## src/rtl/slv_guard_rst_ctrl.sv

```systemverilog
// slv_guard_rst_ctrl
// Reset sequencer placed after the slave guard's reset request. When a reset
// is requested it closes the AW/AR channels to the subordinate, lets
// outstanding transactions drain (bounded by drain_budget_i), pulses
// sub_rst_o for RstCycles, waits RecoverCycles, then reopens traffic.
// Only handshakes are observed; payload wiring stays outside this block.
//
// Ports
//   clk_i, rst_i                 clock, synchronous active-high reset
//   rst_req_i                    reset request level from the guard
//   drain_budget_i               drain cycles allowed before a forced reset
//   mst_aw_valid_i/mst_aw_ready_o, slv_aw_valid_o/slv_aw_ready_i   AW gating
//   mst_ar_valid_i/mst_ar_ready_o, slv_ar_valid_o/slv_ar_ready_i   AR gating
//   b_valid_i/b_ready_i          B handshake (write completion)
//   r_valid_i/r_ready_i/r_last_i R handshake (read completion on last beat)
//   sub_rst_o                    reset to the subordinate
//   busy_o                       sequence in progress
//   rst_done_o                   one-cycle pulse when the sequence ends
//   drain_timeout_o              last drain ended by timeout (sticky)
module slv_guard_rst_ctrl #(
  parameter int MaxOutstanding = 16,
  parameter int CntWidth       = 10,
  parameter int RstCycles      = 8,
  parameter int RecoverCycles  = 4,
  parameter int OutCntWidth    = $clog2(MaxOutstanding + 1)
) (
  input  logic                clk_i,
  input  logic                rst_i,
  input  logic                rst_req_i,
  input  logic [CntWidth-1:0] drain_budget_i,
  input  logic                mst_aw_valid_i,
  output logic                mst_aw_ready_o,
  output logic                slv_aw_valid_o,
  input  logic                slv_aw_ready_i,
  input  logic                mst_ar_valid_i,
  output logic                mst_ar_ready_o,
  output logic                slv_ar_valid_o,
  input  logic                slv_ar_ready_i,
  input  logic                b_valid_i,
  input  logic                b_ready_i,
  input  logic                r_valid_i,
  input  logic                r_ready_i,
  input  logic                r_last_i,
  output logic                sub_rst_o,
  output logic                busy_o,
  output logic                rst_done_o,
  output logic                drain_timeout_o
);

  localparam int PhMax = (RstCycles > RecoverCycles) ? RstCycles : RecoverCycles;
  localparam int PhW   = $clog2(PhMax + 1);

  localparam logic [OutCntWidth-1:0] CntMax  = OutCntWidth'(MaxOutstanding);
  localparam logic [PhW-1:0]         RstLast = PhW'(RstCycles - 1);
  localparam logic [PhW-1:0]         RecLast = PhW'(RecoverCycles - 1);

  typedef enum logic [1:0] {
    ST_IDLE    = 2'd0,
    ST_ISOLATE = 2'd1,
    ST_RESET   = 2'd2,
    ST_RECOVER = 2'd3
  } state_t;

  state_t                 r_state;
  logic [CntWidth-1:0]    r_timer;
  logic [PhW-1:0]         r_phase;
  logic                   r_sub_rst;
  logic                   r_done;
  logic                   r_timeout;
  logic [OutCntWidth-1:0] r_wr_cnt;
  logic [OutCntWidth-1:0] r_rd_cnt;
  logic                   r_aw_pend;
  logic                   r_ar_pend;

  logic w_aw_gate;
  logic w_ar_gate;
  logic w_aw_fire;
  logic w_ar_fire;
  logic w_b_fire;
  logic w_r_fire;
  logic w_drained;
  logic w_timer_hit;
  logic w_enter_reset;
  logic w_clear_track;

  // Channel gating: an address already presented to the subordinate keeps
  // its path open until accepted, so isolation never withdraws a valid.
  assign w_aw_gate = ((r_state != ST_IDLE) || (r_wr_cnt == CntMax)) && !r_aw_pend;
  assign w_ar_gate = ((r_state != ST_IDLE) || (r_rd_cnt == CntMax)) && !r_ar_pend;

  assign slv_aw_valid_o = mst_aw_valid_i & ~w_aw_gate;
  assign mst_aw_ready_o = slv_aw_ready_i & ~w_aw_gate;
  assign slv_ar_valid_o = mst_ar_valid_i & ~w_ar_gate;
  assign mst_ar_ready_o = slv_ar_ready_i & ~w_ar_gate;

  assign w_aw_fire = slv_aw_valid_o & slv_aw_ready_i;
  assign w_ar_fire = slv_ar_valid_o & slv_ar_ready_i;
  // Completions at a zero count are ignored so the counters cannot underflow.
  assign w_b_fire  = b_valid_i & b_ready_i & (r_wr_cnt != '0);
  assign w_r_fire  = r_valid_i & r_ready_i & r_last_i & (r_rd_cnt != '0);

  assign w_drained     = (r_wr_cnt == '0) && (r_rd_cnt == '0) && !r_aw_pend && !r_ar_pend;
  assign w_timer_hit   = (r_timer == drain_budget_i);
  assign w_enter_reset = (r_state == ST_ISOLATE) && (w_drained || w_timer_hit);
  // Tracking is wiped as RESET is entered and held at zero throughout RESET,
  // so anything the subordinate does while in reset is disregarded.
  assign w_clear_track = w_enter_reset || (r_state == ST_RESET);

  assign sub_rst_o       = r_sub_rst;
  assign busy_o          = (r_state != ST_IDLE);
  assign rst_done_o      = r_done;
  assign drain_timeout_o = r_timeout;

  // Outstanding transaction tracking
  always_ff @(posedge clk_i) begin
    if (rst_i || w_clear_track) begin
      r_wr_cnt  <= '0;
      r_rd_cnt  <= '0;
      r_aw_pend <= 1'b0;
      r_ar_pend <= 1'b0;
    end else begin
      case ({w_aw_fire, w_b_fire})
        2'b10:   if (r_wr_cnt != CntMax) r_wr_cnt <= r_wr_cnt + 1'b1;
        2'b01:   r_wr_cnt <= r_wr_cnt - 1'b1;
        default: r_wr_cnt <= r_wr_cnt;
      endcase
      case ({w_ar_fire, w_r_fire})
        2'b10:   if (r_rd_cnt != CntMax) r_rd_cnt <= r_rd_cnt + 1'b1;
        2'b01:   r_rd_cnt <= r_rd_cnt - 1'b1;
        default: r_rd_cnt <= r_rd_cnt;
      endcase
      if (w_aw_fire)           r_aw_pend <= 1'b0;
      else if (slv_aw_valid_o) r_aw_pend <= 1'b1;
      if (w_ar_fire)           r_ar_pend <= 1'b0;
      else if (slv_ar_valid_o) r_ar_pend <= 1'b1;
    end
  end

  // Sequencer
  always_ff @(posedge clk_i) begin
    if (rst_i) begin
      r_state   <= ST_IDLE;
      r_timer   <= '0;
      r_phase   <= '0;
      r_sub_rst <= 1'b0;
      r_done    <= 1'b0;
      r_timeout <= 1'b0;
    end else begin
      r_done <= 1'b0;
      case (r_state)
        ST_IDLE: begin
          if (rst_req_i) begin
            r_state   <= ST_ISOLATE;
            r_timer   <= '0;
            r_timeout <= 1'b0;
          end
        end
        ST_ISOLATE: begin
          // A clean drain wins over an expiring budget in the same cycle.
          if (w_drained) begin
            r_state   <= ST_RESET;
            r_sub_rst <= 1'b1;
            r_phase   <= '0;
          end else if (w_timer_hit) begin
            r_state   <= ST_RESET;
            r_sub_rst <= 1'b1;
            r_phase   <= '0;
            r_timeout <= 1'b1;
          end else begin
            r_timer <= r_timer + 1'b1;
          end
        end
        ST_RESET: begin
          if (r_phase == RstLast) begin
            r_state   <= ST_RECOVER;
            r_sub_rst <= 1'b0;
            r_phase   <= '0;
          end else begin
            r_phase <= r_phase + 1'b1;
          end
        end
        ST_RECOVER: begin
          if (r_phase == RecLast) begin
            r_state <= ST_IDLE;
            r_done  <= 1'b1;
            r_phase <= '0;
          end else begin
            r_phase <= r_phase + 1'b1;
          end
        end
        default: begin
          r_state   <= ST_IDLE;
          r_sub_rst <= 1'b0;
        end
      endcase
    end
  end

endmodule

```

## config.mk

```make
export PLATFORM = ihp-sg13g2
export DESIGN_NAME = slv_guard_rst_ctrl
export DESIGN_NICKNAME = d
export VERILOG_FILES = /design/src/rtl/slv_guard_rst_ctrl.sv
export SDC_FILE = /design/constraint.sdc
export NUM_CORES = 1
export LEC_CHECK = 0
export ABC_AREA = 1
export BUFFER_PORTS_ARGS = -buffer_cell sg13g2_buf_2
export CORE_MARGIN = 18
export CORE_UTILIZATION = 62
export CTS_BUF_LIST = sg13g2_buf_4 sg13g2_buf_8 sg13g2_buf_16
export DETAILED_ROUTE_END_ITERATION = 8
export GPL_ROUTABILITY_DRIVEN = 0
export PLACE_DENSITY = 0.95
export SLEW_MARGIN = 20
export SYNTH_ARGS = -nofsm -noshare
export SYNTH_HDL_FRONTEND = slang
export SYNTH_SLANG_ARGS = --single-unit
```

## constraint.sdc

```tcl
create_clock -name clk_i -period 2.1 [get_ports clk_i]
set_clock_uncertainty 0.1 [all_clocks]
set_input_delay 0.63 -clock clk_i [delete_from_list [all_inputs] [get_ports clk_i]]
set_output_delay 0.63 -clock clk_i [all_outputs]
set_load 0.02 [all_outputs]
```

## ihp-sg13g2_excerpts/config.mk

```make
# Some lines of ihp-sg13g2/config.mk
# The design's config.mk overrides what is set with ?=.
export DONT_USE_CELLS += \
sg13g2_lgcp_1 \
sg13g2_sighold \
sg13g2_slgcp_1 \
sg13g2_dfrbp_2
export IO_PLACER_V ?= Metal2
export IO_PLACER_H ?= Metal3
export MIN_ROUTING_LAYER    ?= Metal2
export MAX_ROUTING_LAYER    ?= Metal5
```

## ihp-sg13g2_excerpts/tech.lef

```lef
# Some lines of ihp-sg13g2/lef/sg13g2_tech.lef
LAYER Metal2
  TYPE ROUTING ;
  DIRECTION VERTICAL ;
  PITCH 0.48 ;
  WIDTH 0.20 ;
END Metal2
LAYER Metal3
  TYPE ROUTING ;
  DIRECTION HORIZONTAL ;
  PITCH 0.42 ;
  WIDTH 0.20 ;
END Metal3
LAYER Metal4
  TYPE ROUTING ;
  DIRECTION VERTICAL ;
  PITCH 0.48 ;
  WIDTH 0.20 ;
END Metal4
LAYER Metal5
  TYPE ROUTING ;
  DIRECTION HORIZONTAL ;
  PITCH 0.42 ;
  WIDTH 0.20 ;
END Metal5
# Some lines of ihp-sg13g2/lef/sg13g2_stdcell.lef
SITE CoreSite
  CLASS CORE ;
  SIZE 0.48 BY 3.78 ;
END CoreSite
```

## ihp-sg13g2_excerpts/setRC.tcl

```tcl
# Some lines of ihp-sg13g2/setRC.tcl
# Resistance in kohm and capacitance in pF, per um of wire. Final timing uses extracted values instead.
set_layer_rc -layer Metal2 -resistance 2.53519E-03 -capacitance 1.69121E-04
set_layer_rc -layer Metal3 -resistance 1.54329E-03 -capacitance 1.82832E-04
set_layer_rc -layer Metal4 -resistance 6.31424E-04 -capacitance 1.66454E-04
set_layer_rc -layer Metal5 -resistance 6.84051E-04 -capacitance 8.57431E-05
set_wire_rc -signal -resistance 2.07259E-03 -capacitance 1.73072E-04
set_wire_rc -clock -resistance 2.48603E-03 -capacitance 1.44812E-04
```

## ihp-sg13g2_excerpts/cells.lib

```liberty
/* Excerpt of the cell library that the flow read, with its values unchanged. It holds, for a
   selection of cell families, the type with the most total area after synthesis of the first run.
   It also covers part of the worst setup path after layout of the first run. Delay tables are given
   for some arcs of that path. Other cells, attributes and tables are omitted. */
/* ihp-sg13g2/lib/sg13g2_stdcell_typ_1p20V_25C.lib */
library (sg13g2_stdcell_typ_1p20V_25C) {
  delay_model : table_lookup;
  capacitive_load_unit (1,pf);
  leakage_power_unit : "1pW";
  time_unit : "1ns";
  voltage_unit : "1V";
  nom_temperature : 25;
  nom_voltage : 1.2;
  operating_conditions (sg13g2_stdcell_typ_1p20V_25C) {
    process : 1;
    temperature : 25;
    voltage : 1.2;
  }
  lu_table_template (TIMING_DELAY_7x7ds1) {
    variable_1 : input_net_transition;
    variable_2 : total_output_net_capacitance;
  }
  cell (sg13g2_a21oi_1) {
    area : 9.072;
    cell_leakage_power : 114.477;
    pin (Y) {
      direction : "output";
      function : "!((A1*A2)+B1)";
      max_capacitance : 0.3;
    }
    pin (A1) {
      direction : "input";
      capacitance : 0.00301392;
    }
    pin (A2) {
      direction : "input";
      capacitance : 0.00304949;
    }
    pin (B1) {
      direction : "input";
      capacitance : 0.00287829;
    }
  }
  cell (sg13g2_dfrbpq_1) {
    area : 48.9888;
    cell_leakage_power : 510.516;
    pin (Q) {
      direction : "output";
      function : "IQ";
      max_capacitance : 0.3;
      timing () {
        related_pin : "CLK";
        timing_sense : non_unate;
        timing_type : rising_edge;
        cell_fall (TIMING_DELAY_7x7ds1) {
          index_1 ("0.0186, 0.0966, 0.174, 0.3294, 0.6408, 1.263, 2.5074");
          index_2 ("0.001, 0.0234, 0.039, 0.0648, 0.108, 0.18, 0.3");
          values ( \
            "0.154285, 0.209118, 0.243731, 0.300859, 0.396453, 0.555453, 0.820278", \
            "0.191894, 0.246853, 0.281603, 0.338701, 0.434144, 0.593605, 0.857955", \
            "0.217177, 0.272107, 0.306819, 0.363899, 0.459339, 0.618299, 0.883161", \
            "0.253708, 0.308658, 0.343414, 0.400468, 0.495945, 0.654813, 0.919667", \
            "0.304544, 0.359502, 0.394272, 0.451322, 0.546755, 0.705678, 0.97054", \
            "0.373717, 0.428682, 0.463415, 0.520528, 0.615938, 0.774976, 1.03977", \
            "0.460282, 0.51517, 0.549932, 0.607023, 0.702482, 0.861511, 1.12629" \
          );
        }
      }
    }
    pin (CLK) {
      direction : "input";
      capacitance : 0.00276968;
    }
    pin (D) {
      direction : "input";
      capacitance : 0.00141962;
    }
    pin (RESET_B) {
      direction : "input";
      capacitance : 0.00508666;
    }
    ff (IQ,IQN) {
      clear : "RESET_B'";
      clocked_on : "CLK";
      next_state : "D";
    }
  }
  cell (sg13g2_nand2_1) {
    area : 7.2576;
    cell_leakage_power : 81.2456;
    pin (Y) {
      direction : "output";
      function : "!(A*B)";
      max_capacitance : 0.3;
      timing () {
        related_pin : "A";
        timing_sense : negative_unate;
        timing_type : combinational;
        cell_rise (TIMING_DELAY_7x7ds1) {
          index_1 ("0.0186, 0.0966, 0.174, 0.3294, 0.6408, 1.263, 2.5074");
          index_2 ("0.001, 0.0234, 0.039, 0.0648, 0.108, 0.18, 0.3");
          values ( \
            "0.022718, 0.0868603, 0.130096, 0.20142, 0.320847, 0.520133, 0.85146", \
            "0.0437056, 0.129513, 0.174291, 0.246105, 0.365471, 0.565524, 0.89649", \
            "0.0541793, 0.163308, 0.213434, 0.287968, 0.407899, 0.606988, 0.938816", \
            "0.0673349, 0.215685, 0.278617, 0.36541, 0.493274, 0.695091, 1.0268", \
            "0.0822709, 0.29173, 0.37664, 0.49014, 0.644312, 0.865312, 1.20561", \
            "0.0964593, 0.388683, 0.511224, 0.665425, 0.871485, 1.1448, 1.53076", \
            "0.10454, 0.507495, 0.681373, 0.905076, 1.19194, 1.56387, 2.05647" \
          );
        }
      }
    }
    pin (A) {
      direction : "input";
      capacitance : 0.00288593;
    }
    pin (B) {
      direction : "input";
      capacitance : 0.00297812;
    }
  }
  cell (sg13g2_nor2_2) {
    area : 10.8864;
    pin (Y) {
      direction : "output";
      function : "!(A+B)";
      max_capacitance : 0.3;
      timing () {
        related_pin : "A";
        timing_sense : negative_unate;
        timing_type : combinational;
        cell_rise (TIMING_DELAY_7x7ds1) {
          index_1 ("0.0186, 0.0966, 0.174, 0.3294, 0.6408, 1.263, 2.5074");
          index_2 ("0.001, 0.0234, 0.039, 0.0648, 0.108, 0.18, 0.3");
          values ( \
            "0.0393946, 0.106203, 0.15156, 0.226241, 0.351065, 0.55913, 0.905332", \
            "0.0627281, 0.136898, 0.183051, 0.258155, 0.383367, 0.591488, 0.938075", \
            "0.0745904, 0.16073, 0.209575, 0.286174, 0.411712, 0.620061, 0.966714", \
            "0.0886413, 0.198483, 0.254663, 0.338018, 0.468399, 0.678387, 1.02547", \
            "0.103554, 0.253653, 0.325128, 0.424193, 0.570256, 0.792368, 1.14477", \
            "0.12346, 0.326083, 0.422011, 0.551189, 0.728166, 0.984079, 1.36435", \
            "0.151259, 0.4223, 0.551574, 0.725507, 0.961217, 1.27751, 1.72753" \
          );
        }
      }
    }
    pin (A) {
      direction : "input";
      capacitance : 0.00580332;
    }
    pin (B) {
      direction : "input";
      capacitance : 0.00560432;
    }
  }
  cell (sg13g2_o21ai_1) {
    area : 9.072;
    cell_leakage_power : 126.64;
    pin (Y) {
      direction : "output";
      function : "!((A1+A2)*B1)";
      max_capacitance : 0.3;
    }
    pin (A1) {
      direction : "input";
      capacitance : 0.00337155;
    }
    pin (A2) {
      direction : "input";
      capacitance : 0.0033406;
    }
    pin (B1) {
      direction : "input";
      capacitance : 0.00320963;
    }
  }
}
```

## Word level (Yosys, flattened, before mapping)

Cells that the tools add are included.

| word-level totals | value |
|---|---|
| input bits | 22 |
| output and inout bits | 8 |
| word-level logic and storage cells | 114 |
| bits in registers | 31 |

| cells by class | value |
|---|---|
| add/subtract/negate cells | 6 |
| bitwise operators | 14 |
| multiplexer cells | 27 |
| equal/unequal tests | 23 |
| reductions and logical operators | 34 |

Operator list:

| kind | count |
|---|---|
| $mux W10 | 3 |
| $pmux W10 S2 | 1 |
| $pmux W5 S2 | 2 |
| $mux W4 | 4 |
| $ne A2 B2 Y1 const B | 7 |
| $pmux W4 S3 | 1 |
| $reduce_and A4 Y1 | 3 |
| $and A1 B1 Y1 | 11 |
| $add A10 B1 Y10 const B | 1 |
| $add A5 B1 Y5 const B | 2 |
| $eq A10 B10 Y1 | 1 |
| $eq A5 B5 Y1 const B | 2 |
| $logic_not A5 Y1 | 2 |
| $mux W2 | 5 |
| $mux W5 | 2 |
| $ne A5 B5 Y1 const B | 2 |
| $reduce_bool A2 Y1 | 5 |
| $reduce_bool A5 Y1 | 2 |
| $sub A5 B1 Y5 const B | 2 |
| $eq A2 B2 Y1 const B | 4 |
| $pmux W2 S4 | 1 |
| $eq A2 B1 Y1 const B | 3 |
| $logic_and A1 B1 Y1 | 6 |
| $mux W1 | 6 |
| other kinds (14) | 26 |

## Longest topological paths before layout

Gate-level depths: netlist of the first run.

| logic depth | value |
|---|---|
| depth after elaboration | 9 |
| gate-level depth with buffers | 16 |
| mapped depth without buffers | 16 |

## Least setup slack after synthesis of the first run

OpenSTA, ideal clock, no wires.

| path | value |
|---|---|
| path kind | input-to-reg |
| start | input port drain_budget_i[5] |
| end | register r_phase[2] |
| arrival time | 1.427 ns |
| library setup time | 0.126 ns |
| required time | 1.874 ns |
| buffers on the path | 0 |
| cell stages on the path | 13 |
| setup slack | 0.447 ns |
| cell sequence | xnor2_1 -> nand3_1 -> nor3_1 -> nand2_1 -> nor2_1 -> nand2_2 -> nand2_2 -> inv_2 -> nand2_2 -> nand2_2 -> inv_2 -> a21oi_1 -> nor3_2 |

| on the way | value |
|---|---|
| word-level cells in the longest chain between the ends | 3 |

Ends and longest elaborated chain:

| what | line | source |
|---|---|---|
| start, declared | 30 | `input logic [CntWidth-1:0] drain_budget_i,` |
| $eq A10 B10 Y1 | 103 | `assign w_timer_hit = (r_timer == drain_budget_i);` |
| $ne A3 B3 Y1 (no line) | -- |  |
| $reduce_and A2 Y1 (no line) | -- |  |
| end signal, assigned | 179 | `r_phase <= r_phase + 1'b1;` |
| end signal, assigned | 188 | `r_phase <= r_phase + 1'b1;` |
| end, declared | 66 | `logic [PhW-1:0] r_phase;` |

Every way passes these cells.
A chain may end at the register's enable or synchronous reset.

## Final worst setup path of the first run

| path | value |
|---|---|
| start | register r_wr_cnt[2] |
| end | output port mst_aw_ready_o |

| on the way | value |
|---|---|
| word-level cells in the longest chain between the ends | 5 |

Ends and longest elaborated chain:

| what | line | source |
|---|---|---|
| start, declared | 70 | `logic [OutCntWidth-1:0] r_wr_cnt;` |
| start signal, assigned | 123 | `2'b10: if (r_wr_cnt != CntMax) r_wr_cnt <= r_wr_cnt + 1'b1;` |
| start signal, assigned | 124 | `2'b01: r_wr_cnt <= r_wr_cnt - 1'b1;` |
| start signal, assigned | 125 | `default: r_wr_cnt <= r_wr_cnt;` |
| $eq A5 B5 Y1 | 88 | `assign w_aw_gate = ((r_state != ST_IDLE) \|\| (r_wr_cnt == CntMax)) && !r_aw_pend;` |
| $logic_or A1 B1 Y1 | 88 |  |
| $logic_and A1 B1 Y1 | 88 |  |
| $not A1 Y1 | 92 | `assign mst_aw_ready_o = slv_aw_ready_i & ~w_aw_gate;` |
| $and A1 B1 Y1 | 92 |  |
| end, declared | 32 | `output logic mst_aw_ready_o,` |

Every way passes these cells.

## Use of the excerpt's cells after synthesis of the first run

Cells by type:

| cell type | count | area of all instances (µm²) |
|---|---|---|
| dfrbpq_1 | 31 | 1,518.7 |
| a21oi_1 | 30 | 272.2 |
| nand2_1 | 26 | 188.7 |
| o21ai_1 | 18 | 163.3 |
| nor2_2 | 14 | 152.4 |
| other types (25) | 153 | 1,417.0 |
| all cells | 272 | 3,712.2 |

## Cell delays on the worst setup path of the routed design of the first run

Loads are pin plus wire capacitance. Wire resistance can move a delay away from a plain table lookup.

| launch | value |
|---|---|
| path kind | reg-to-output |
| launch clock arrival | 0.2158 ns |

Arc by arc:

| cell type | timing arc | edges | input wire delay (ns) | slew at the input (ns) | fanout | load capacitance (pF) | cell delay (ns) | output arrival (ns) |
|---|---|---|---|---|---|---|---|---|
| dfrbpq_1 | CLK->Q | rise->fall | 0.0000 | 0.0372 | 6 | 0.0302 | 0.2328 | 0.4486 |
| nor2_2 | A->Y | fall->rise | 0.0003 | 0.0980 | 2 | 0.0090 | 0.0895 | 0.5384 |
| nand3_1 | A->Y | rise->fall | 0.0000 | 0.0659 | 2 | 0.0094 | 0.1130 | 0.6515 |
| nand2_1 | A->Y | fall->rise | 0.0001 | 0.1030 | 1 | 0.0069 | 0.0678 | 0.7194 |
| nand2_2 | A->Y | rise->fall | 0.0000 | 0.0522 | 3 | 0.0114 | 0.0616 | 0.7811 |
| and2_1 | A->X | fall->fall | 0.0001 | 0.0498 | 2 | 0.0089 | 0.0896 | 0.8708 |
| buf_2 | A->X | fall->fall | 0.0000 | 0.0373 | 1 | 0.0252 | 0.1021 | 0.9730 |

| end of the path | value |
|---|---|
| arrival time | 0.9734 ns |
| required time | 1.3700 ns |
| setup slack | 0.3966 ns |

==> results.md, run 1 <==
- The number of resized instances in the post-cts repair step is 0.
- The number of tap cells added at floorplan is 0.
- The type of the most critical hold path is reg2reg.
- Of all nets on the critical path, the largest fanout is 6.
- The critical path endpoint category is a primary output.
- In the global route stage, Metal3 resource usage came out at 10.5%.
- The share of synthesized area in the top cell type comes to 40.9%.
- The count of antenna-violating nets left after detailed routing is 0.
- The standard cell area after detailed placement is 4190 um2.
- In this run the tightest slew margin relative to its limit is 88.2%.
- From synthesis to final layout, the design area changed by 16.6%.
- After detailed placement, the design holds a cell count of 333.
- The data required time at the worst endpoint is 1370 ps.
- In this run the vertical extent of the chip is 113 um.
- The number of max-fanout violations in the final report was 0.
- The worst-case IR drop observed on VDD is 2.78 mV.
- Across every metal layer, demand over resource in global routing totals 7.41%.
- The number of top-level pins is 30.
- Summing every instance area after synthesis gives 3710 um2.
- For this run, the top clock speed supported by timing is 587 MHz.
- The number of input and output port buffers inserted is 29.
- The clock sink total is 31.
- The number of warnings issued by yosys is 1.
- Subtracting the final worst setup slack from the clock period gives 1700 ps.
- Detailed placement finished with a half-perimeter wire length of 5.20 mm.
- Summed over all cells, the static leakage comes to 0.114 uW.
- The gate count of the mapped netlist is 272.
- The H-tree was split into 3 levels.
- The flow ran to the end, and the final reports show no timing, DRC or antenna violations.
- The share of total power in sequential cells is 49.5%.
- The number of buffers inserted to repair setup after CTS is 0.
- Global routing consumed, on the Metal2 layer, 20.2% of the routing resources.
- Across all hold checks on the routed design, the worst slack comes to 211 ps.
- The clock reaches the later pin of the worst-skew pair after 220 ps.
- In the final layout, the share of cells above drive strength 1 is 24.5%.
- The register cell area after layout is 1520 um2.
- The final standard cell area without fillers is 4330 um2.
- Cells fill 74.5% of the core in the end.
- The unique cell type count in the Yosys netlist is 30.
- The main flop type after synthesis is dfrbpq_1.
- The total negative slack is 0 ps.
- The register area share after synthesis is 40.9%.
- The final layout contains 366 nets.
- The number of vias in the routed layout is 1904.
- The floorplan has 20 rows.
- The Metal4 usage in global routing is 0.113%.
- Net switching is 33.7% of the power.
- After detailed routing, the number of vias per cell comes to 5.55.
- The finished layout holds 343 standard cells, fillers aside.
- After clock tree synthesis, the clock-pin slew on the worst setup and hold paths is 40 ps.
- The maximum root-to-sink buffer count is 2.
- The number of storage elements in the synthesis netlist is 31.
- The root buffer selected by CTS is buf_4.
- After detailed routing, the average wire length per cell comes to 18.6 um.
- The overall overflow remaining after global route is 0.
- The iteration-0 DRC count of the detailed router is 128.
- The busiest layer in global routing is Metal2.
- The number of cells on the worst reg-to-reg path is 11.
- The area of the placeable core is 5810 um2.
- Internal power comes to 1390 uW.
- Setup repair after global routing left no endpoint under its margin.
- The portion of the clock cycle consumed by the worst path in the final layout is 81.1%.
- The die covers 12900 um2.
- The number of antenna diodes in the final layout is 0.
- The worst hold path depth is 2.
- The initial antenna violation count is 0.
- Entering global routing, the biggest net connects 9 pins.
- The biggest area contributor in the post-synthesis netlist is dfrbpq_1.
- Each instance of the synthesized netlist takes up on average 13.6 um2.
- The DRC violation count after routing is 0.
- After clock tree synthesis, the flow added hold-fix buffers numbering 0.
- In this run, the clock network consumes 13.8% of the power.
- The total area of multi-input combinational cells is 1930 um2.
- The critical path in this run is classified as reg2out.
- The total setup violations reported at the end of the flow is 0.
- The final-report max-slew violation count is 0.
- The final-report hold violation count came to 0.
- The first-pass iteration count of the detailed router is 4.
- The via count of the first global-routing pass is 1826.
- The worst setup path is launched from a flop.
- In this run, the combinational gates consume 36.6% of the power.
- For this configuration, the core starts out at a cell density of 63.9%.
- The die span in x is 113 um.
- The first-pass GRT wire length is 10.5 mm.
- The routed design has 6.37 mm of wire.
- The filler cells instantiated in the layout total 274.
- For this design the ratio of total power to cell area is 486 nW/um2.
- At the pin with the least slew margin, the transition time is 295 ps.
- Sorting the synthesized cells by area gives the leading types as dfrbpq_1 41%, a21oi_1 7.3%, nand2_1 5.1%.
- The number of max-cap violations is 0.
- The power spent charging and discharging nets is 710 uW.
- The top cell types in the final layout, fill and taps aside, are 31 x dfrbpq_1, 31 x tiehi, 30 x inv_1, 30 x a21oi_1, 30 x buf_2.
- The clock buffer count from CTS is 9.
- At the worst endpoint, the arrival time is 970 ps.
- The TritonCTS clock tree is built.
## cell type report
class                      count  share of cell area [%]
clock inverter                 1                   0.126
tie                           31                    5.20
timing repair buffer          35                    7.13
sequential                    31                    35.1
clock buffer                   9                    3.02
multi-input combinational    200                    44.6
inverter                      36                    4.82
## final timing paths
kind,startpoint,endpoint,slack [ps]
worst max-delay path,r_wr_cnt[2]$_SDFFE_PP0P_,mst_aw_ready_o,400
worst min-delay path,sub_rst_o$_SDFFE_PP0P_,sub_rst_o$_SDFFE_PP0P_,210
worst max register to register,r_state[1]$_SDFFE_PP0P_,r_timer[9]$_SDFFE_PP0P_,470
worst min register to register,sub_rst_o$_SDFFE_PP0P_,sub_rst_o$_SDFFE_PP0P_,210
## synthesized netlist by cell type (4+ instances only)
cell and count:
dfrbpq_1 31, a21oi_1 30, inv_1 29, nand2_1 26
nor2_1 22, o21ai_1 18, nand2_2 16, nor3_1 16
nor2_2 14, nand3_1 13, nor2b_1 8, xnor2_1 8
inv_2 7, xor2_1 5, nand2b_1 4
## critical path, cell delays in order, from the launching register on
cell and delay (ps):
dfrbpq_1 230, nor2_2 90, nand3_1 110, nand2_1 70, nand2_2 60, and2_1 90
buf_2 100
## sequential cells by signal, indices dropped and copies added, names as in the netlist
signal and flops:
sub_rst_o 1, r_timer 10, r_wr_cnt 5, rst_done_o 1
r_ar_pend 1, r_state 2, r_rd_cnt 5, r_phase 4
drain_timeout_o 1, r_aw_pend 1
## routing by layer
metal | share of wire [%] | vias up | routed length [um]
Metal5 | 0 | - | 0
Metal1 | - | 1027 | -
Metal3 | 40 | 56 | 2560
Metal2 | 56 | 821 | 3580
Metal4 | 3.6 | 0 | 227
## stage by stage
stage | power [uW] | worst slack (ps)
after floorplan | 1630 | 447
after global placement | 1780 | 265
after detailed placement | 1810 | 199
after CTS | 2110 | 377
after global routing | 2250 | 284
final | 2100 | 397
## power groups by stage
stage	Combinational (uW)	Clock [uW]	Sequential, uW
after detailed placement	760	0	1050
after global routing	868	328	1050
final	770	291	1040
after CTS	766	301	1040
after floorplan	602	0	1030
after global placement	727	0	1050
## logic make-up (layout without fill, tap and decap cells)
logic type,Yosys count,count (layout),share of synthesized area [%]
compound gates,54,54,14.0
xor+xnor,13,13,5.08
buf+inv,40,81,6.89
flops,31,31,40.9
other cells,1,31,0.196
simple gates,133,133,32.9
Note: power is estimated with default switching activity, not from simulation.
==> run 2: changes to the inputs <==
CORE_UTILIZATION = 58   (was 62)
PLACE_DENSITY = 0.91   (was 0.95)
clock period = 1.7 ns   (was 2.1 ns; I/O delays follow)
==> run 2 against run 1 <==
  * Register-to-register slack worse by 250 ps
  * Highest routed layer unchanged
  * Power increased by 24%
  * Critical path type unchanged
  * Combinational power up 26%
==> results.md, run 2 (synthesis results as in run 1) <==
- The count of antenna-violating nets left after detailed routing is 0 (unchanged).
- The final-report max-slew violation count is 0 (unchanged).
- The latest clock arrival within the worst-skew pair is 220 ps (about the same).
- The maximum fanout along the worst path is 6 (unchanged).
- The initial standard-cell utilization of the core is 61.6% (was 63.9%).
- The quantity of hold-fixing buffers added after cts is 0 (unchanged).
- The leakage power figure is 0.127 uW (was 0.114 uW).
- The number of input and output port buffers inserted is 29 (unchanged).
- Run status: finished, final reports clean (unchanged).
- The maximum root-to-sink buffer count is 2 (unchanged).
- The total power after layout is 2620 uW (was 2100 uW).
- The final net count is 370 (was 366).
- The clock period minus worst slack is 1590 ps.
- The iteration-0 DRC count of the detailed router is 85 (was 128).
- The depth of the CTS H-tree is 3 (unchanged).
- The TritonCTS clock tree is built (unchanged).
- The critical path endpoint category is a primary output (unchanged).
- The Metal4 wirelength from detailed routing was 254 um (was 227 um).
- The root buffer selected by CTS was buf_4 (unchanged).
- The DRC violation count after routing is 0 (unchanged).
- The number of vias in the routed layout is 1885 (was 1904).
- The synthesis-to-finish area growth is 17.4% (was 16.6%).
- The area of the placeable core is 6020 um2 (was 5810 um2).
- The tightest hold margin is 212 ps (was 211 ps).
- The clock buffer count from CTS was 9 (unchanged).
- The total die area is 13500 um2 (was 12900 um2).
- The Metal2 wire length is 3.42 mm (was 3.58 mm).
- The length of routed Metal3 wiring is 2.63 mm (was 2.56 mm).
- The total setup violations reported at the end of the flow is 0 (unchanged).
- The worst vdd rail ir drop is 5.93 mV (was 2.78 mV).
- The non-filler instance count after layout is 347 (was 343).
- The largest net degree at the start of global routing came to 9 (unchanged).
- The overall overflow remaining after global route is 0 (unchanged).
- The total negative slack is 0 ps (unchanged).
- The first-pass GRT wire length is 10.5 mm (about the same).
- The path type of the worst setup path is reg2out (unchanged).
- The initial antenna violation count came to 0 (unchanged).
- The diode insertion count for antenna repair is 0 (unchanged).
- The power density over the cells is 601 nW/um2 (was 486 nW/um2).
- The count of placed standard cells including taps was 337 (was 333).
- The number of flip-flops under the largest register name is 10 (unchanged).
- The data arrival time of the critical path is 980 ps (was 970 ps).
- The vertical die dimension came to 116 um (was 113 um).
- The total routed wirelength is 6.31 mm (was 6.37 mm).
- The portion of the clock cycle consumed by the worst path in the final layout is 93.5%.
- The number of top-level pins is 30 (unchanged).
- Unrepaired setup endpoints after global routing: no (unchanged).
- Leading cell types in the layout, fill and taps excluded: 31 x dfrbpq_1, 31 x tiehi, 30 x inv_1, 30 x a21oi_1, 30 x buf_2 (unchanged).
- The utilization after layout is 72.3% (was 74.5%).
- The number of resized instances in the post-cts repair step is 0 (unchanged).
- CP cell instances: nor2_2 > nand3_1 > nand2_1 > nand2_2 > and2_1 > buf_2 (unchanged).
- The maximum clock frequency is 629 MHz.
- The number of tap cells added at floorplan is 0 (unchanged).
- The total buffers and inverters traversed by the critical path is 1 (unchanged).
- The all-layer global routing usage was 6.81% (was 7.41%).
- The type of the most critical hold path is reg2reg (unchanged).
- The via count of the first global-routing pass is 1810 (was 1826).
- The final-report hold violation count came to 0 (unchanged).
- The clock sink total is 31 (unchanged).
- The die span in x is 116 um (was 113 um).
- The routed length per placed instance is 18.2 um (was 18.6 um).
- The relative slew slack is 92.0% (was 88.2%).
- The data required time at the worst endpoint is 1090 ps (was 1370 ps).
- The cell row count came to 20 (unchanged).
- The number of buffers inserted to repair setup after CTS is 0 (unchanged).
- The largest register by flop count is r_timer (unchanged).
- The critical path startpoint category was a flop (unchanged).
- Registers with the highest flip-flop counts: r_timer x10, r_rd_cnt x5, r_wr_cnt x5 (unchanged).
- The slew at the pin closest to its max-slew limit is 202 ps (was 295 ps).
- The fraction of layout instances using a drive strength above 1 was 24.2% (was 24.5%).
- The critical path's slowest cell is dfrbpq_1 (unchanged).
- The number of max-cap violations is 0 (unchanged).
- The average vias per placed instance is 5.43 (was 5.55).
- The kind of cell adding the most delay to the critical path is simple AND/OR/NAND/NOR gates (unchanged).
- The delay of the slowest cell on the worst path is 230 ps (about the same).
- The first-pass iteration count of the detailed router came to 5 (was 4).
- The detailed-placement wirelength estimate is 5.15 mm (was 5.20 mm).
- The number of max-fanout violations in the final report came to 0 (unchanged).
- The clock-pin slew on the worst setup and hold paths came to 40 ps (about the same).
==> run 2: final cells by class <==
class	instances	area, um2
sequential	31	1520
inverter	36	209
tie	31	225
multi-input combinational	200	1930
clock buffer	9	131
clock inverter	1	5.44
timing repair buffer	39	337
fill	291	1670
==> run 2: report_power, final <==
part | total (uW) | internal [uW] | switching, uW
Combinational | 970 | 359 | 611
Sequential | 1290 | 1180 | 105
Clock | 362 | 195 | 167
Total | 2620 | 1730 | 882
==> run 2: per-layer routing <==
metal   GRT usage, %  share of wire [%]
Metal2          18.4                 54
Metal3          9.97                 42
Metal4             0                4.0
Metal5             0                  0
==> run 2: path summary, 6_finish.rpt <==
path                            startpoint                      end  slack, ps  cells past startpoint
setup / recovery  r_wr_cnt[2]$_SDFFE_PP0P_           mst_aw_ready_o        110                      6
hold / removal      sub_rst_o$_SDFFE_PP0P_   sub_rst_o$_SDFFE_PP0P_        210                      2
setup reg to reg   r_state[1]$_SDFFE_PP0P_  r_timer[6]$_SDFFE_PP0P_        220                     10
hold reg to reg     sub_rst_o$_SDFFE_PP0P_   sub_rst_o$_SDFFE_PP0P_        210                      2
==> run 2: tightest hold or removal path, cell delays in order, from the launching register on <==
cell and delay [ps]:
dfrbpq_1 180, nand2_1 40, a21oi_1 50
==> run 2: stage by stage <==
| step | area, um2 | setup WS, ps |
|---|---|---|
| after global routing | 4360 | 14.2 |
| after CTS | 4360 | 91.9 |
| final | 4360 | 111 |
| after global placement | 4220 | 56.9 |
| after floorplan | 3930 | 167 |
| after detailed placement | 4220 | -2.94 |
==> run 3: changes to the inputs <==
MAX_ROUTING_LAYER = Metal4   (was default)
RECOVER_POWER = 25   (was default)
==> run 3 against run 2 <==
  * Maximum frequency about the same
  * Hold slack better by 0.91 ps
  * Non-clock buffer count unchanged
  * Critical endpoint unchanged
  * Global-route usage up 2.7 points
  * Sequential power about the same
  * Power down 0.52%
  * Routed wire length up 0.27%
==> results.md, run 3 (synthesis results as in run 1) <==
- The clock buffer count from CTS is 9 (unchanged).
- Run status: finished, final reports clean (unchanged).
- The type of the most critical hold path is reg2reg (unchanged).
- The routed length per placed instance was 18.2 um (about the same).
- CP cell instances: nor2_2 > nand3_1 > nand2_1 > nand2_2 > and2_1 > buf_2 (unchanged).
- The number of resized instances in the post-cts repair step was 0 (unchanged).
- The power density over the cells is 601 nW/um2 (about the same).
- The initial antenna violation count was 0 (unchanged).
- The number of buffers inserted to repair setup after CTS is 0 (unchanged).
- The path type of the worst setup path is reg2out (unchanged).
- The design internal power is 1730 uW (about the same).
- The depth of the CTS H-tree was 3 (unchanged).
- The hold path endpoint is sub_rst_o$_SDFFE_PP0P_ (unchanged).
- The count of placed standard cells including taps is 337 (unchanged).
- The slew at the pin closest to its max-slew limit was 252 ps (was 202 ps).
- The leakage power figure is 0.127 uW (about the same).
- The detailed-placement wirelength estimate is 5.15 mm (unchanged).
- The kind of cell adding the most delay to the critical path is simple AND/OR/NAND/NOR gates (unchanged).
- The final-report max-slew violation count is 0 (unchanged).
- The portion of the clock cycle consumed by the worst path in the final layout was 93.5% (about the same).
- The portion of total power attributed to the clock network is 13.9% (was 13.8%).
- The cell row count came to 20 (unchanged).
- The non-filler instance count after layout is 347 (unchanged).
- The minimum setup slack in the final design came to 110 ps (was 111 ps).
- The clock sink total came to 31 (unchanged).
- The number of tap cells added at floorplan came to 0 (unchanged).
- The total routed wirelength was 6.33 mm (was 6.31 mm).
- The final-report hold violation count was 0 (unchanged).
- The largest register by flop count was r_timer (unchanged).
- The critical path startpoint category is a flop (unchanged).
- The launch instance of the worst register-to-register path was r_state[1]$_SDFFE_PP0P_ (unchanged).
- Unrepaired setup endpoints after global routing: no (unchanged).
- The filler cell count in the final layout came to 295 (was 291).
- The worst vdd rail ir drop is 6.00 mV (was 5.93 mV).
- The first-pass GRT wire length is 10.5 mm (about the same).
- The total setup violations reported at the end of the flow is 0 (unchanged).
- The delay of the slowest cell on the worst path was 230 ps (about the same).
- The standard cell area after detailed placement is 4220 um2 (unchanged).
- The largest net degree at the start of global routing is 9 (unchanged).
- The vertical die dimension is 116 um (unchanged).
- The number of max-fanout violations in the final report is 0 (unchanged).
- The beginning of the critical path is r_wr_cnt[2]$_SDFFE_PP0P_ (unchanged).
- The quantity of hold-fixing buffers added after cts is 0 (unchanged).
- The clock-pin slew on the worst setup and hold paths was 40 ps (about the same).
- The number of max-cap violations came to 0 (unchanged).
- The via count of the first global-routing pass is 1823 (was 1810).
- The power spent charging and discharging nets is 875 uW (was 882 uW).
- The number of input and output port buffers inserted came to 29 (unchanged).
- Registers with the highest flip-flop counts: r_timer x10, r_rd_cnt x5, r_wr_cnt x5 (unchanged).
- The critical path endpoint category is a primary output (unchanged).
- The final standard cell area without fillers is 4330 um2 (was 4360 um2).
- The combinational group share of total power was 36.7% (was 37.1%).
- The total buffers and inverters traversed by the critical path came to 1 (unchanged).
- The worst hold path depth is 2 (unchanged).
- The reg-to-reg endpoint is r_timer[6]$_SDFFE_PP0P_ (unchanged).
- The data required time at the worst endpoint is 1090 ps (about the same).
- The overall overflow remaining after global route is 0 (unchanged).
- The first-pass iteration count of the detailed router was 4 (was 5).
- The critical path's slowest cell is dfrbpq_1 (unchanged).
- The initial standard-cell utilization of the core is 61.6% (unchanged).
- The maximum clock frequency is 629 MHz (about the same).
- The fraction of layout instances using a drive strength above 1 is 22.2% (was 24.2%).
- The relative slew slack came to 89.9% (was 92.0%).
- The latest clock arrival within the worst-skew pair is 220 ps (about the same).
- The area of the placeable core was 6020 um2 (unchanged).
- The fraction of power spent switching nets is 33.6% (was 33.7%).
- The count of antenna-violating nets left after detailed routing is 0 (unchanged).
- The maximum fanout along the worst path is 6 (unchanged).
- The maximum root-to-sink buffer count is 2 (unchanged).
- The TritonCTS clock tree is built (unchanged).
- The DRC violation count after routing was 0 (unchanged).
- The share of total power in sequential cells is 49.4% (was 49.1%).
- The data arrival time of the critical path is 980 ps (about the same).
- The post-placement setup slack was -2.94 ps (unchanged).
- The number of cells traversed by the worst register-to-register path is 10 (unchanged).
- The all-layer global routing usage is 9.53% (was 6.81%).
- The final net count was 370 (unchanged).
- The launch point of the worst hold path was sub_rst_o$_SDFFE_PP0P_ (unchanged).
- The number of flip-flops under the largest register name is 10 (unchanged).
- The die span in x was 116 um (unchanged).
- The iteration-0 DRC count of the detailed router was 110 (was 85).
- The worst-case register-to-register setup slack is 200 ps (was 220 ps).
- The clock period minus worst slack is 1590 ps (about the same).
- The number of vias in the routed layout was 1872 (was 1885).
- The synthesis-to-finish area growth came to 16.7% (was 17.4%).
- The diode insertion count for antenna repair is 0 (unchanged).
- Leading cell types in the layout, fill and taps excluded: 31 x dfrbpq_1, 31 x tiehi, 30 x inv_1, 30 x a21oi_1, 28 x nand2_1 (was 31 x dfrbpq_1, 31 x tiehi, 30 x inv_1, 30 x a21oi_1, 30 x buf_2).
- The number of top-level pins is 30 (unchanged).
- The root buffer selected by CTS is buf_4 (unchanged).
- The total die area is 13500 um2 (unchanged).
- The average vias per placed instance was 5.39 (was 5.43).
==> run 3: changes by cell type in the layout (fill, tap and decap cells not counted) <==
| cell | delta |
|---|---|
| nor4_2 | -1 |
| nor4_1 | +1 |
| buf_1 | +4 |
| nand2_1 | +2 |
| nand2_2 | -2 |
| buf_2 | -4 |
==> run 3: how the worst max path moves through the flow <==
stage / to / cells after the start
after global placement: r_timer[9]$_SDFFE_PP0P_ / 12
after floorplan: r_phase[2]$_SDFFE_PP0P_ / 13
final: mst_aw_ready_o / 6
after global routing: mst_aw_ready_o / 6
after CTS: mst_aw_ready_o / 6
after detailed placement: r_timer[3]$_SDFFE_PP0P_ / 12
==> run 3: per-layer routing <==
layer   wire, um  track usage, %  vias to the layer above
Metal5         0               -                        -
Metal1         -               -                     1033
Metal2      3460            18.0                      793
Metal3      2650            10.3                       46
Metal4       222               0                        0
==> run 3: cell type report <==
class	count	area (um2)	area share, %
clock inverters	1	5.44	0.126
tie cells	31	225	5.19
clock buffers	9	131	3.02
repair buffers	39	330	7.62
flip-flops and latches	31	1520	35.1
multi-input cells	200	1910	44.2
inverters	36	209	4.82
==> run 3: power by group through the flow <==
stage,combinational [uW],clock (uW),sequential (uW)
floorplan,744,0,1270
global placement,923,0,1290
detailed placement,960,0,1300
CTS,965,373,1290
global route,1080,403,1300
finish,957,361,1290
==> run 3: per-stage QoR <==
| step | utilization [%] | power, uW | TNS, ps | hold WS, ps |
|---|---|---|---|---|
| finish | 71.9 | 2600 | 0 | 213 |
| global route | 71.9 | 2780 | 0 | 232 |
| CTS | 72.3 | 2620 | 0 | 219 |
| detailed placement | 70.1 | 2260 | -2.94 | 209 |
| global placement | 70.1 | 2210 | 0 | 188 |
| floorplan | - | 2020 | 0 | 182 |
==> run 3: tightest hold or removal path: stages, from the launching register on <==
cell and delay [ps]:
dfrbpq_1 180, nand2_1 40, a21oi_1 50
